This design was run with modified .lib files in place of the original ASAP7 PDK's. Gate delays, capacitances and power were changed (see the excerpt below), so these are not the results of the original ASAP7. The PDK's .lef, .gds and wire RC files are unchanged.

**config.mk**
```make
export PLATFORM = asap7
export DESIGN_NAME = tdm_demux4
export DESIGN_NICKNAME = d
export VERILOG_FILES = /design/src/rtl/tdm_demux4.sv
export SDC_FILE = /design/constraint.sdc
export NUM_CORES = 1
export LEC_CHECK = 0
export BUFFER_PORTS_ARGS = -buffer_cell BUFx2_ASAP7_75t_R
export CAP_MARGIN = 20
export CORE_ASPECT_RATIO = 1.4
export CORE_MARGIN = 2.5
export CORE_UTILIZATION = 35
export CORNER = TC
export CTS_BUF_LIST = BUFx8_ASAP7_75t_R
export DETAILED_ROUTE_END_ITERATION = 16
export GPL_TIMING_DRIVEN = 0
export PLACE_DENSITY = 0.58
export SYNTH_ARGS = -nofsm -noshare
export SYNTH_HDL_FRONTEND = slang
export SYNTH_SLANG_ARGS = --single-unit
export TC_NLDM_LIB_FILES = /design/modified/asap7sc7p5t_AO_RVT_TT_nldm_211120.lib /design/modified/asap7sc7p5t_INVBUF_RVT_TT_nldm_220122.lib /design/modified/asap7sc7p5t_OA_RVT_TT_nldm_211120.lib /design/modified/asap7sc7p5t_SIMPLE_RVT_TT_nldm_211120.lib /design/modified/asap7sc7p5t_SEQ_RVT_TT_nldm_220123.lib
```
**constraint.sdc**
```tcl
# times in ps, capacitances in fF
create_clock -name clk -period 204 [get_ports clk]
set_input_delay 30.6 -clock clk [delete_from_list [all_inputs] [get_ports clk]]
set_output_delay 30.6 -clock clk [all_outputs]
set_load 2 [all_outputs]
```
**src/rtl/tdm_demux4.sv**
```systemverilog
`default_nettype none
// ============================================================================
//  Module   : tdm_demux4
//  Purpose  : Four-lane time-division demultiplexer. Collects a stream of
//             beats (slot 0 flagged by in_sof) into four parallel lane
//             registers and presents each complete frame with a valid/ready
//             handshake. Partial frames aborted by an early in_sof raise
//             frame_err; non-sof beats seen while hunting raise drop.
//  Ports    : clk, rst_n             - clock, async active-low reset
//             in_valid/in_sof/in_data/in_ready - beat input handshake
//             out_lane0..3/out_valid/out_ready - frame output handshake
//             frame_err, drop        - one-cycle registered event pulses
//  Revision : 1.0 - initial release
// ============================================================================
module tdm_demux4 #(
  parameter int WIDTH = 8
) (
  input  logic             clk,
  input  logic             rst_n,
  input  logic             in_valid,
  input  logic             in_sof,
  input  logic [WIDTH-1:0] in_data,
  output logic             in_ready,
  output logic [WIDTH-1:0] out_lane0,
  output logic [WIDTH-1:0] out_lane1,
  output logic [WIDTH-1:0] out_lane2,
  output logic [WIDTH-1:0] out_lane3,
  output logic             out_valid,
  input  logic             out_ready,
  output logic             frame_err,
  output logic             drop
);

  typedef enum logic [0:0] {
    HUNT    = 1'b0,
    COLLECT = 1'b1
  } state_t;

  state_t           state_q, state_d;
  logic [1:0]       slot_q, slot_d;
  logic [WIDTH-1:0] stage0_q, stage0_d;
  logic [WIDTH-1:0] stage1_q, stage1_d;
  logic [WIDTH-1:0] stage2_q, stage2_d;
  logic [WIDTH-1:0] lane0_q, lane0_d;
  logic [WIDTH-1:0] lane1_q, lane1_d;
  logic [WIDTH-1:0] lane2_q, lane2_d;
  logic [WIDTH-1:0] lane3_q, lane3_d;
  logic             out_valid_q, out_valid_d;
  logic             frame_err_q, frame_err_d;
  logic             drop_q, drop_d;

  logic             accept;
  logic             consume;
  logic             complete;

  // Only the slot-3 beat can be stalled: it is the one that overwrites the
  // output registers, so it must wait while an unconsumed frame sits there.
  assign in_ready = !((state_q == COLLECT) && (slot_q == 2'd3) &&
                      out_valid_q && !out_ready);
  assign accept   = in_valid && in_ready;
  assign consume  = out_valid_q && out_ready;

  always_comb begin
    state_d     = state_q;
    slot_d      = slot_q;
    stage0_d    = stage0_q;
    stage1_d    = stage1_q;
    stage2_d    = stage2_q;
    lane0_d     = lane0_q;
    lane1_d     = lane1_q;
    lane2_d     = lane2_q;
    lane3_d     = lane3_q;
    out_valid_d = out_valid_q;
    frame_err_d = 1'b0;
    drop_d      = 1'b0;
    complete    = 1'b0;

    if (accept) begin
      case (state_q)
        HUNT: begin
          if (in_sof) begin
            stage0_d = in_data;
            slot_d   = 2'd1;
            state_d  = COLLECT;
          end else begin
            drop_d = 1'b1;
          end
        end
        COLLECT: begin
          if (in_sof) begin
            // Early sof: abandon the partial frame and restart from this beat.
            frame_err_d = 1'b1;
            stage0_d    = in_data;
            slot_d      = 2'd1;
          end else begin
            case (slot_q)
              2'd3: begin
                complete = 1'b1;
                slot_d   = 2'd0;
                state_d  = HUNT;
              end
              2'd2: begin
                stage2_d = in_data;
                slot_d   = 2'd3;
              end
              default: begin
                stage1_d = in_data;
                slot_d   = 2'd2;
              end
            endcase
          end
        end
        default: state_d = HUNT;
      endcase
    end

    // Completion wins over consume so a same-edge consume/complete keeps
    // out_valid high with the new frame.
    if (complete) begin
      lane0_d     = stage0_q;
      lane1_d     = stage1_q;
      lane2_d     = stage2_q;
      lane3_d     = in_data;
      out_valid_d = 1'b1;
    end else if (consume) begin
      out_valid_d = 1'b0;
    end
  end

  always_ff @(posedge clk or negedge rst_n) begin
    if (!rst_n) begin
      state_q     <= HUNT;
      slot_q      <= 2'd0;
      stage0_q    <= '0;
      stage1_q    <= '0;
      stage2_q    <= '0;
      lane0_q     <= '0;
      lane1_q     <= '0;
      lane2_q     <= '0;
      lane3_q     <= '0;
      out_valid_q <= 1'b0;
      frame_err_q <= 1'b0;
      drop_q      <= 1'b0;
    end else begin
      state_q     <= state_d;
      slot_q      <= slot_d;
      stage0_q    <= stage0_d;
      stage1_q    <= stage1_d;
      stage2_q    <= stage2_d;
      lane0_q     <= lane0_d;
      lane1_q     <= lane1_d;
      lane2_q     <= lane2_d;
      lane3_q     <= lane3_d;
      out_valid_q <= out_valid_d;
      frame_err_q <= frame_err_d;
      drop_q      <= drop_d;
    end
  end

  assign out_lane0 = lane0_q;
  assign out_lane1 = lane1_q;
  assign out_lane2 = lane2_q;
  assign out_lane3 = lane3_q;
  assign out_valid = out_valid_q;
  assign frame_err = frame_err_q;
  assign drop      = drop_q;

endmodule
`default_nettype wire

```
**asap7_excerpts/config.mk**
```make
# From asap7/config.mk (excerpt)
# The design's config.mk overrides what is set with ?=.
export DONT_USE_CELLS          = *x1p*_ASAP7* *xp*_ASAP7*
export DONT_USE_CELLS          += SDF* ICG*
export PLACE_DENSITY ?= 0.60
export MIN_ROUTING_LAYER       ?= M2
export MIN_CLK_ROUTING_LAYER   ?= M4
export MAX_ROUTING_LAYER       ?= M7
```
**asap7_excerpts/tech.lef**
```lef
# From asap7/lef/asap7_tech_1x_201209.lef (excerpt)
LAYER M1
  TYPE ROUTING ;
  DIRECTION VERTICAL ;
  PITCH 0.036 ;
  WIDTH 0.018 ;
END M1
LAYER M2
  TYPE ROUTING ;
  DIRECTION HORIZONTAL ;
  WIDTH 0.018 ;
  PITCH 0.045 0.036 ;
END M2
LAYER M3
  TYPE ROUTING ;
  DIRECTION VERTICAL ;
  PITCH 0.036 ;
  WIDTH 0.018 ;
END M3
LAYER M4
  TYPE ROUTING ;
  DIRECTION HORIZONTAL ;
  PITCH 0.048 ;
  WIDTH 0.024 ;
END M4
LAYER M5
  TYPE ROUTING ;
  DIRECTION VERTICAL ;
  PITCH 0.048 ;
  WIDTH 0.024 ;
END M5
LAYER M6
  TYPE ROUTING ;
  DIRECTION HORIZONTAL ;
  PITCH 0.064 ;
  WIDTH 0.032 ;
END M6
LAYER M7
  TYPE ROUTING ;
  DIRECTION VERTICAL ;
  PITCH 0.064 ;
  WIDTH 0.032 ;
  TYPE ROUTING ;
  DIRECTION VERTICAL ;
END M7
# From asap7/lef/asap7sc7p5t_28_R_1x_220121a.lef (excerpt)
SITE asap7sc7p5t
  CLASS CORE ;
  SIZE 0.054 BY 0.270 ;
END asap7sc7p5t
```
**asap7_excerpts/setRC.tcl**
```tcl
# From asap7/setRC.tcl (excerpt)
# Resistance in kohm and capacitance in fF, per um of wire. Final timing uses extracted values instead.
set_layer_rc -layer M2 -resistance 4.62311E-02 -capacitance 1.84542E-01
set_layer_rc -layer M3 -resistance 3.63251E-02 -capacitance 1.53955E-01
set_layer_rc -layer M4 -resistance 2.03083E-02 -capacitance 1.89434E-01
set_layer_rc -layer M5 -resistance 1.93005E-02 -capacitance 1.71593E-01
set_layer_rc -layer M6 -resistance 1.18619E-02 -capacitance 1.76146E-01
set_layer_rc -layer M7 -resistance 1.25311E-02 -capacitance 1.47030E-01
set_wire_rc -signal -resistance 3.23151E-02 -capacitance 1.73323E-01
set_wire_rc -clock -resistance 5.13971E-02 -capacitance 1.44549E-01
```
**asap7_excerpts/modified/cells.lib**
```liberty
/* modified .lib (not the original values) */
/* An excerpt, not the whole library; the values are the modified ones that the flow read. Cells:
   for some kinds of gate, the type with the most total area after synthesis. It also covers part of
   the worst setup path after layout. Some of that path's arcs have their delay table, with only the
   index points near the path's slews and loads. Further tables are examples, with their first few
   index points only. Units and nominal conditions, the same in each file, are given once. Other
   cells, attributes and tables are omitted. */
/* /design/modified/asap7sc7p5t_AO_RVT_TT_nldm_211120.lib (modified) */
library (asap7sc7p5t_AO_RVT_TT_nldm_211120) {
  delay_model : table_lookup;
  capacitive_load_unit (1,ff);
  leakage_power_unit : "1pW";
  time_unit : "1ps";
  voltage_unit : "1V";
  nom_voltage : 0.7;
  lu_table_template (delay_template_7x7_x1) {
    variable_1 : input_net_transition;
    variable_2 : total_output_net_capacitance;
  }
  cell (AO21x2_ASAP7_75t_R) {
    area : 0.10206;
    leakage_power () {
      value : 302.809;
    }
    pin (Y) {
      direction : output;
      function : "(A1 * A2) + (B)";
      timing () {
        related_pin : "A1";
        timing_sense : positive_unate;
        timing_type : combinational;
        cell_rise (delay_template_7x7_x1) {
          index_1 ("5, 10, 20");
          index_2 ("1.44, 2.88");
          values ( \
            "14.8075, 17.4791", \
            "15.644, 18.311", \
            "17.2703, 19.9239" \
          );
        }
      }
    }
    pin (A1) {
      direction : input;
      capacitance : 0.561902;
      rise_capacitance : 0.561902;
      fall_capacitance : 0.554254;
    }
    pin (A2) {
      direction : input;
      capacitance : 0.577518;
      rise_capacitance : 0.577518;
      fall_capacitance : 0.577112;
    }
    pin (B) {
      direction : input;
      capacitance : 0.57817;
      rise_capacitance : 0.570858;
      fall_capacitance : 0.57817;
    }
  }
}
/* /design/modified/asap7sc7p5t_INVBUF_RVT_TT_nldm_220122.lib (modified) */
library (asap7sc7p5t_INVBUF_RVT_TT_nldm_211120) {
  lu_table_template (delay_template_7x7_x1) {
    variable_1 : input_net_transition;
    variable_2 : total_output_net_capacitance;
  }
  cell (BUFx12f_ASAP7_75t_R) {
    area : 0.26244;
    leakage_power () {
      value : 818.545;
    }
    pin (Y) {
      direction : output;
      function : "A";
    }
    pin (A) {
      direction : input;
      capacitance : 2.01488;
      rise_capacitance : 2.01488;
      fall_capacitance : 2.01361;
    }
  }
  cell (BUFx3_ASAP7_75t_R) {
    area : 0.08748;
    pin (Y) {
      direction : output;
      function : "A";
      timing () {
        related_pin : "A";
        timing_sense : positive_unate;
        timing_type : combinational;
        cell_fall (delay_template_7x7_x1) {
          index_1 ("20, 40");
          index_2 ("1.44, 2.88");
          values ( \
            "22.0225, 24.2364", \
            "28.2286, 30.5576" \
          );
        }
      }
    }
    pin (A) {
      direction : input;
      capacitance : 0.541447;
      rise_capacitance : 0.541447;
      fall_capacitance : 0.541427;
    }
  }
  cell (INVx1_ASAP7_75t_R) {
    area : 0.04374;
    leakage_power () {
      value : 100.271;
    }
    pin (Y) {
      direction : output;
      function : "!A";
      timing () {
        related_pin : "A";
        timing_sense : negative_unate;
        timing_type : combinational;
        cell_rise (delay_template_7x7_x1) {
          index_1 ("5, 10");
          index_2 ("0.72, 1.44");
          values ( \
            "6.76901, 9.64443", \
            "8.52537, 11.3836" \
          );
        }
      }
    }
    pin (A) {
      direction : input;
      capacitance : 0.619928;
      rise_capacitance : 0.619928;
      fall_capacitance : 0.619647;
    }
  }
}
/* /design/modified/asap7sc7p5t_OA_RVT_TT_nldm_211120.lib (modified) */
library (asap7sc7p5t_OA_RVT_TT_nldm_211120) {
  lu_table_template (delay_template_7x7_x1) {
    variable_1 : input_net_transition;
    variable_2 : total_output_net_capacitance;
  }
  power_lut_template (power_template_7x7_x1) {
    variable_1 : input_transition_time;
    variable_2 : total_output_net_capacitance;
  }
  cell (OA21x2_ASAP7_75t_R) {
    area : 0.10206;
    leakage_power () {
      value : 220.499;
    }
    pin (Y) {
      direction : output;
      function : "(A1 * B) + (A2 * B)";
      timing () {
        related_pin : "A1";
        timing_sense : positive_unate;
        timing_type : combinational;
        cell_rise (delay_template_7x7_x1) {
          index_1 ("5, 10");
          index_2 ("1.44, 2.88");
          values ( \
            "14.9348, 17.546", \
            "16.0116, 18.6211" \
          );
        }
      }
      internal_power () {
        related_pin : "B";
        when : "(!A1 * A2)";
        rise_power (power_template_7x7_x1) {
          index_1 ("5, 10");
          index_2 ("1.44, 2.88");
          values ( \
            "0.178497, 0.187123", \
            "0.174692, 0.183058" \
          );
        }
      }
    }
    pin (A1) {
      direction : input;
      capacitance : 0.443747;
      rise_capacitance : 0.437716;
      fall_capacitance : 0.443747;
    }
    pin (A2) {
      direction : input;
      capacitance : 0.467913;
      rise_capacitance : 0.467139;
      fall_capacitance : 0.467913;
    }
    pin (B) {
      direction : input;
      capacitance : 0.458123;
      rise_capacitance : 0.458123;
      fall_capacitance : 0.452089;
    }
  }
}
/* /design/modified/asap7sc7p5t_SIMPLE_RVT_TT_nldm_211120.lib (modified) */
library (asap7sc7p5t_SIMPLE_RVT_TT_nldm_211120) {
  lu_table_template (delay_template_7x7_x1) {
    variable_1 : input_net_transition;
    variable_2 : total_output_net_capacitance;
  }
  power_lut_template (power_template_7x7_x1) {
    variable_1 : input_transition_time;
    variable_2 : total_output_net_capacitance;
  }
  cell (AND2x2_ASAP7_75t_R) {
    area : 0.08748;
    leakage_power () {
      value : 218.688;
    }
    pin (Y) {
      direction : output;
      function : "(A * B)";
      timing () {
        related_pin : "A";
        timing_sense : positive_unate;
        timing_type : combinational;
        cell_rise (delay_template_7x7_x1) {
          index_1 ("5, 10");
          index_2 ("1.44, 2.88, 5.76");
          values ( \
            "11.5767, 13.7115, 17.4204", \
            "12.2984, 14.4267, 18.1499" \
          );
        }
      }
    }
    pin (A) {
      direction : input;
      capacitance : 0.512326;
      rise_capacitance : 0.512326;
      fall_capacitance : 0.498309;
    }
    pin (B) {
      direction : input;
      capacitance : 0.557901;
      rise_capacitance : 0.557586;
      fall_capacitance : 0.557901;
    }
  }
  cell (NAND2x1_ASAP7_75t_R) {
    area : 0.08748;
    leakage_power () {
      value : 92.1479;
    }
    pin (Y) {
      direction : output;
      function : "(!A) + (!B)";
      timing () {
        related_pin : "A";
        timing_sense : negative_unate;
        timing_type : combinational;
        cell_rise (delay_template_7x7_x1) {
          index_1 ("5, 10");
          index_2 ("0.72, 1.44");
          values ( \
            "5.70741, 7.33772", \
            "6.65088, 8.3347" \
          );
        }
      }
      internal_power () {
        related_pin : "B";
        rise_power (power_template_7x7_x1) {
          index_1 ("5, 10");
          index_2 ("0.72, 1.44, 2.88");
          values ( \
            "0.234613, 0.243946, 0.251505", \
            "0.225383, 0.232695, 0.241153" \
          );
        }
      }
    }
    pin (A) {
      direction : input;
      capacitance : 0.712932;
      rise_capacitance : 0.712932;
      fall_capacitance : 0.686859;
    }
    pin (B) {
      direction : input;
      capacitance : 0.713038;
      rise_capacitance : 0.711967;
      fall_capacitance : 0.713038;
    }
  }
  cell (NOR2x1_ASAP7_75t_R) {
    area : 0.08748;
    leakage_power () {
      value : 106.682;
    }
    pin (Y) {
      direction : output;
      function : "(!A * !B)";
      timing () {
        related_pin : "A";
        timing_sense : negative_unate;
        timing_type : combinational;
        cell_rise (delay_template_7x7_x1) {
          index_1 ("5, 10");
          index_2 ("0.72, 1.44, 2.88");
          values ( \
            "7.69181, 10.017, 14.5977", \
            "8.93795, 11.2815, 15.886" \
          );
        }
      }
    }
    pin (A) {
      direction : input;
      capacitance : 1.04141;
      rise_capacitance : 1.00229;
      fall_capacitance : 1.04141;
    }
    pin (B) {
      direction : input;
      capacitance : 1.05787;
      rise_capacitance : 1.05787;
      fall_capacitance : 1.0553;
    }
  }
  cell (OR5x1_ASAP7_75t_R) {
    area : 0.11664;
    leakage_power () {
      value : 74.5174;
    }
    pin (Y) {
      direction : output;
      function : "(A) + (B) + (C) + (D) + (E)";
      timing () {
        related_pin : "B";
        timing_sense : positive_unate;
        timing_type : combinational;
        cell_fall (delay_template_7x7_x1) {
          index_1 ("10, 20, 40");
          index_2 ("0.72, 1.44, 2.88, 5.76");
          values ( \
            "35.9704, 39.9228, 46.2218, 56.5597", \
            "37.8166, 41.773, 48.0787, 58.4071", \
            "41.635, 45.5364, 51.8368, 62.1605" \
          );
        }
      }
    }
    pin (A) {
      direction : input;
      capacitance : 0.382329;
      rise_capacitance : 0.382329;
      fall_capacitance : 0.38132;
    }
    pin (B) {
      direction : input;
      capacitance : 0.347554;
      rise_capacitance : 0.339035;
      fall_capacitance : 0.347554;
    }
    pin (C) {
      direction : input;
      capacitance : 0.346324;
      rise_capacitance : 0.337562;
      fall_capacitance : 0.346324;
    }
    pin (D) {
      direction : input;
      capacitance : 0.346791;
      rise_capacitance : 0.33821;
      fall_capacitance : 0.346791;
    }
    pin (E) {
      direction : input;
      capacitance : 0.374399;
      rise_capacitance : 0.365197;
      fall_capacitance : 0.374399;
    }
  }
  cell (TIEHIx1_ASAP7_75t_R) {
    area : 0.04374;
    leakage_power () {
      value : 1.81504;
    }
    pin (H) {
      direction : output;
      function : "1";
    }
  }
}
/* /design/modified/asap7sc7p5t_SEQ_RVT_TT_nldm_220123.lib (modified) */
library (asap7sc7p5t_SEQ_RVT_TT_nldm_220123) {
  lu_table_template (delay_template_7x7) {
    variable_1 : input_net_transition;
    variable_2 : total_output_net_capacitance;
  }
  power_lut_template (passive_power_template_7x1) {
    variable_1 : input_transition_time;
  }
  cell (DFFASRHQNx1_ASAP7_75t_R) {
    area : 0.37908;
    leakage_power () {
      value : 398.206;
    }
    pin (QN) {
      direction : output;
      function : "IQN";
      timing () {
        related_pin : "CLK";
        timing_sense : non_unate;
        timing_type : rising_edge;
        cell_fall (delay_template_7x7) {
          index_1 ("10, 20, 40");
          index_2 ("2.88, 5.76");
          values ( \
            "50.3301, 60.1334", \
            "52.7835, 62.5885", \
            "56.9209, 66.7289" \
          );
        }
      }
    }
    pin (CLK) {
      direction : input;
      capacitance : 0.439754;
      rise_capacitance : 0.439754;
      fall_capacitance : 0.438041;
      internal_power () {
        when : "(!D * !RESETN * !SETN * !QN)";
        rise_power (passive_power_template_7x1) {
          index_1 ("5, 10");
          values ( \
            "0.280365, 0.277313" \
          );
        }
      }
    }
    pin (D) {
      direction : input;
      capacitance : 0.533595;
      rise_capacitance : 0.533595;
      fall_capacitance : 0.530817;
    }
    pin (RESETN) {
      direction : input;
      capacitance : 0.7028;
      rise_capacitance : 0.7028;
      fall_capacitance : 0.700458;
    }
    pin (SETN) {
      direction : input;
      capacitance : 1.02548;
      rise_capacitance : 1.02338;
      fall_capacitance : 1.02548;
    }
    ff (IQN,IQNN) {
      clear : "!SETN";
      clocked_on : "CLK";
      next_state : "!D";
      preset : "!RESETN";
    }
  }
}
```
Results with the modified .lib:
The excerpt's cells in the synthesized netlist
Cells by type
  DFFASRHQNx1: number 62, area of all instances 23.503 um^2
  OA21x2: number 40, area of all instances 4.082 um^2
  NAND2x1: number 40, area of all instances 3.499 um^2
  INVx1: number 40, area of all instances 1.750 um^2
  NOR2x1: number 11, area of all instances 0.962 um^2
  AO21x2: number 9, area of all instances 0.919 um^2
  AND2x2: number 9, area of all instances 0.787 um^2
  BUFx12f: number 2, area of all instances 0.525 um^2
  BUFx3: number 3, area of all instances 0.262 um^2
  OR5x1: number 2, area of all instances 0.233 um^2
  TIEHIx1: number 1, area of all instances 0.044 um^2
  other types (13): number 31, area of all instances 3.018 um^2
  all cells: number 250, area of all instances 39.585 um^2

Cell delays on the worst setup path of the routed design
With extracted wires. A load is pins plus wire; the timer also models wire resistance, so a delay can differ from the table's value at that load.
Start of the path
  path kind: reg2out
  launch clock arrival: 50.0 ps
Arc by arc
  DFFASRHQNx1: pins CLK->QN, transitions rise->fall, wire delay to the input 0.0 ps, input slew 12.9 ps, fanout 4, output load 3.01 fF, cell delay 51.3 ps, arrival at the output 101.3 ps
  OR5x1: pins B->Y, transitions fall->fall, wire delay to the input 0.4 ps, input slew 28.9 ps, fanout 4, output load 2.24 fF, cell delay 46.9 ps, arrival at the output 148.5 ps
  BUFx3: pins A->Y, transitions fall->fall, wire delay to the input 0.1 ps, input slew 24.2 ps, fanout 1, output load 2.43 fF, cell delay 24.8 ps, arrival at the output 173.4 ps
End of the path
  arrival time: 173.7 ps
  required time: 173.4 ps
  path slack: -0.3 ps

Results with the modified .lib:
==> flow_summary.json <==
{
  "status": "finished, violations left",
  "violated_checks": "setup timing",
  "floorplan.die_area_um2": 246,
  "critPathKind": "flip-flop to output pin",
  "grt_first_pass_wirelength_mm": 1.26,
  "num_rows": 45,
  "power.density_cell_area_mw_per_mm2": 35100,
  "r2r-start": "state_q$_DFFE_PN0P_",
  "first_global_vias": 2367,
  "floorplan.die.height_um": 17.6,
  "critPathArrivalTime_ps": 174,
  "worst_pin_slew_ps": 265,
  "drc_markers": 0,
  "mappedNetlistArea_um2": 39.6,
  "post_route_cells_drive_above_1_share_pct": 37.1,
  "place_ws_ps": -11.3,
  "post_synth_inst_count": 250,
  "postRouteWirelength_um": 816,
  "holdPathStages": 2,
  "clk_latency_ps": 50,
  "first_pass_iters": 2,
  "final.hold.worst_slack_ps": 2.74,
  "gp_congestion": 0.519,
  "timing.critical_path.required_ps": 173,
  "holdPathEnd": "drop$_DFF_PN0_",
  "die_x_um": 14.0,
  "top_layer_used": "M5",
  "numCtsBuffers": 9,
  "crit_path_end_kind": "output pin",
  "design.final.nets": 386,
  "regToRegSetupSlack_ps": 6,
  "m4_wirelength_um": 72,
  "number_of_buffers_inserted_by_port_buffering": 48,
  "htree_levels": 3,
  "setup_ws_ps": -0.298,
  "postLayoutCellArea_um2": 51.2,
  "finalCriticalPeriod_ps": 204,
  "filler_cell_count": 598,
  "final-setup-viol-count": 1,
  "start_kind": "flip-flop",
  "number_of_warning_messages_in_the_yosys_log": 1,
  "worst_r2r_path_depth": 6,
  "most-common-layout-cells": "62 x DFFASRHQNx1, 62 x TIEHIx1, 49 x BUFx2, 42 x INVx1",
  "critPathMaxFanout": 4,
  "cts-root-to-sink-buffers": 2,
  "clock_tree.root_cell": "BUFx8",
  "slew_viol_final": 0,
  "placeableCoreArea_um2": 108,
  "cts_tree": "done",
  "detailed_place.area_um2": 48.4,
  "dr.first_iter.drc_count": 59,
  "slew_headroom_pct": 17.3,
  "antennaDiodeCount": 0,
  "track_usage_pct": 4.17,
  "routed-wl-m3_um": 417,
  "report.power.total_mw": 1.80,
  "final_antenna_net_count": 0,
  "max_cap_viol_count": 0,
  "worst_setup_hold_path_clk_slew_ps": 13,
  "post-route-util_pct": 47.3,
  "yosysSeqAreaShare_pct": 59.4,
  "routed_wire_length_per_instance_um": 1.75,
  "final_hold_violating_endpoints": 0,
  "worst_ir_drop_vdd_v": 0.00650,
  "post_synth_num_cell_types": 24,
  "unrepaired_setup_endpoints_after_global_routing": "true",
  "layout_worst_path_cycle_share_pct": 100,
  "grt_start_max_net_pins": 63,
  "drt-m2-wl_um": 276,
  "synthToLayoutAreaGrowth_pct": 29.4,
  "postSynthRegisterBits": 62,
  "avgViaCountPerCell": 5.34,
  "dpl.hpwl_um": 620,
  "cts_num_sinks": 62,
  "num_vias": 2494,
  "r2r-end": "stage2_q[6]$_DFFE_PN0P_",
  "syn_avg_cell_area_um2": 0.158,
  "fmax_mhz": 4890,
  "start_util_pct": 36.6,
  "post_route_clock_skew_ps": 2.01,
  "overflow": 0,
  "static-leakage-power_nw": 43.9,
  "min-delay-path-class": "input port to flip-flop",
  "startpoint_of_the_most_critical_hold_path": "in_valid",
  "num_io_pins": 49
}
[registers in the layout (all words and copies together), names as in the netlist]
register	flops
drop	1
out_valid	1
slot_q	2
stage0_q	8
frame_err	1
out_lane3	8
stage1_q	8
out_lane0	8
state_q	1
stage2_q	8
out_lane1	8
out_lane2	8
[kinds of logic after synthesis]
family | share of synthesized area [%]
compound gates | 15.9
buf+inv | 8.43
flops | 59.4
other cells | 0.110
simple gates | 16.2
[power breakdown]
group	total, mW	internal (mW)	leakage (nW)	switching [mW]
clock network	0.461	0.345	3.20	0.116
logic	0.665	0.401	25.2	0.265
registers	0.671	0.604	15.5	0.0669
total	1.80	1.35	43.9	0.448
[cells in the mapped netlist]
master | count | area (um^2)
AND2x2 | 9 | 0.787
AND3x1 | 2 | 0.175
AND3x2 | 1 | 0.102
AND5x1 | 1 | 0.117
AO21x1 | 9 | 0.787
AO21x2 | 9 | 0.919
AO32x1 | 1 | 0.117
AOI22x1 | 1 | 0.146
BUFx12f | 2 | 0.525
BUFx2 | 7 | 0.510
BUFx3 | 3 | 0.262
BUFx6f | 2 | 0.292
DFFASRHQNx1 | 62 | 23.5
INVx1 | 40 | 1.75
NAND2x1 | 40 | 3.50
NAND3x1 | 1 | 0.160
NOR2x1 | 11 | 0.962
OA211x2 | 1 | 0.117
OA21x2 | 40 | 4.08
OAI21x1 | 1 | 0.117
OR2x2 | 2 | 0.175
OR4x1 | 2 | 0.204
OR5x1 | 2 | 0.233
TIEHIx1 | 1 | 0.0437
[worst max-delay path by stage]
stage,from,endpoint,slack [ps],depth (start not counted)
after CTS,slot_q[0]$_DFFE_PN0P_,in_ready,-7,3
after detailed placement,in_valid,stage1_q[7]$_DFFE_PN0P_,-11,7
after global placement,in_valid,stage1_q[7]$_DFFE_PN0P_,-9,7
after floorplan,state_q$_DFFE_PN0P_,state_q$_DFFE_PN0P_,15,6
after global routing,state_q$_DFFE_PN0P_,in_ready,-7,2
final,out_valid$_DFFE_PN0P_,in_ready,-0.3,2
[critical path: stages, from the launching register on]
cell,delay [ps]
DFFASRHQNx1,51
OR5x1,47
BUFx3,25
[stage by stage]
step                instances  setup TNS [ps]
global placement          449           -31.8
global route              467           -7.11
finish                    467          -0.298
floorplan                 311               0
CTS                       466           -6.62
detailed placement        449           -53.8
[final cells by class]
type / count / area (um^2) / area share, %
Tap cell: 90 / 2.62 / 5.12
Tie cell: 62 / 2.71 / 5.29
Timing Repair Buffer: 54 / 4.10 / 8.00
Clock inverter: 2 / 0.0875 / 0.171
Buffer: 11 / 1.49 / 2.90
Clock buffer: 13 / 2.27 / 4.44
Multi-Input combinational cell: 133 / 12.7 / 24.8
Inverter: 40 / 1.75 / 3.41
Sequential cell: 62 / 23.5 / 45.9
[metal layers]
metal	up-vias	track usage, %
M1	964	-
M7	-	0
M6	0	0
M5	0	2.13
M3	90	8.77
M4	46	2.24
M2	1394	7.22
[what timing repair did]
item,4_1_cts,5_1_grt
setup buffers,4,2
pin swaps,0,1
endpoints found under the setup margin,16,21
hold buffers,0,0
resized for setup,5,6
Note: power is estimated with default switching activity, not from simulation.
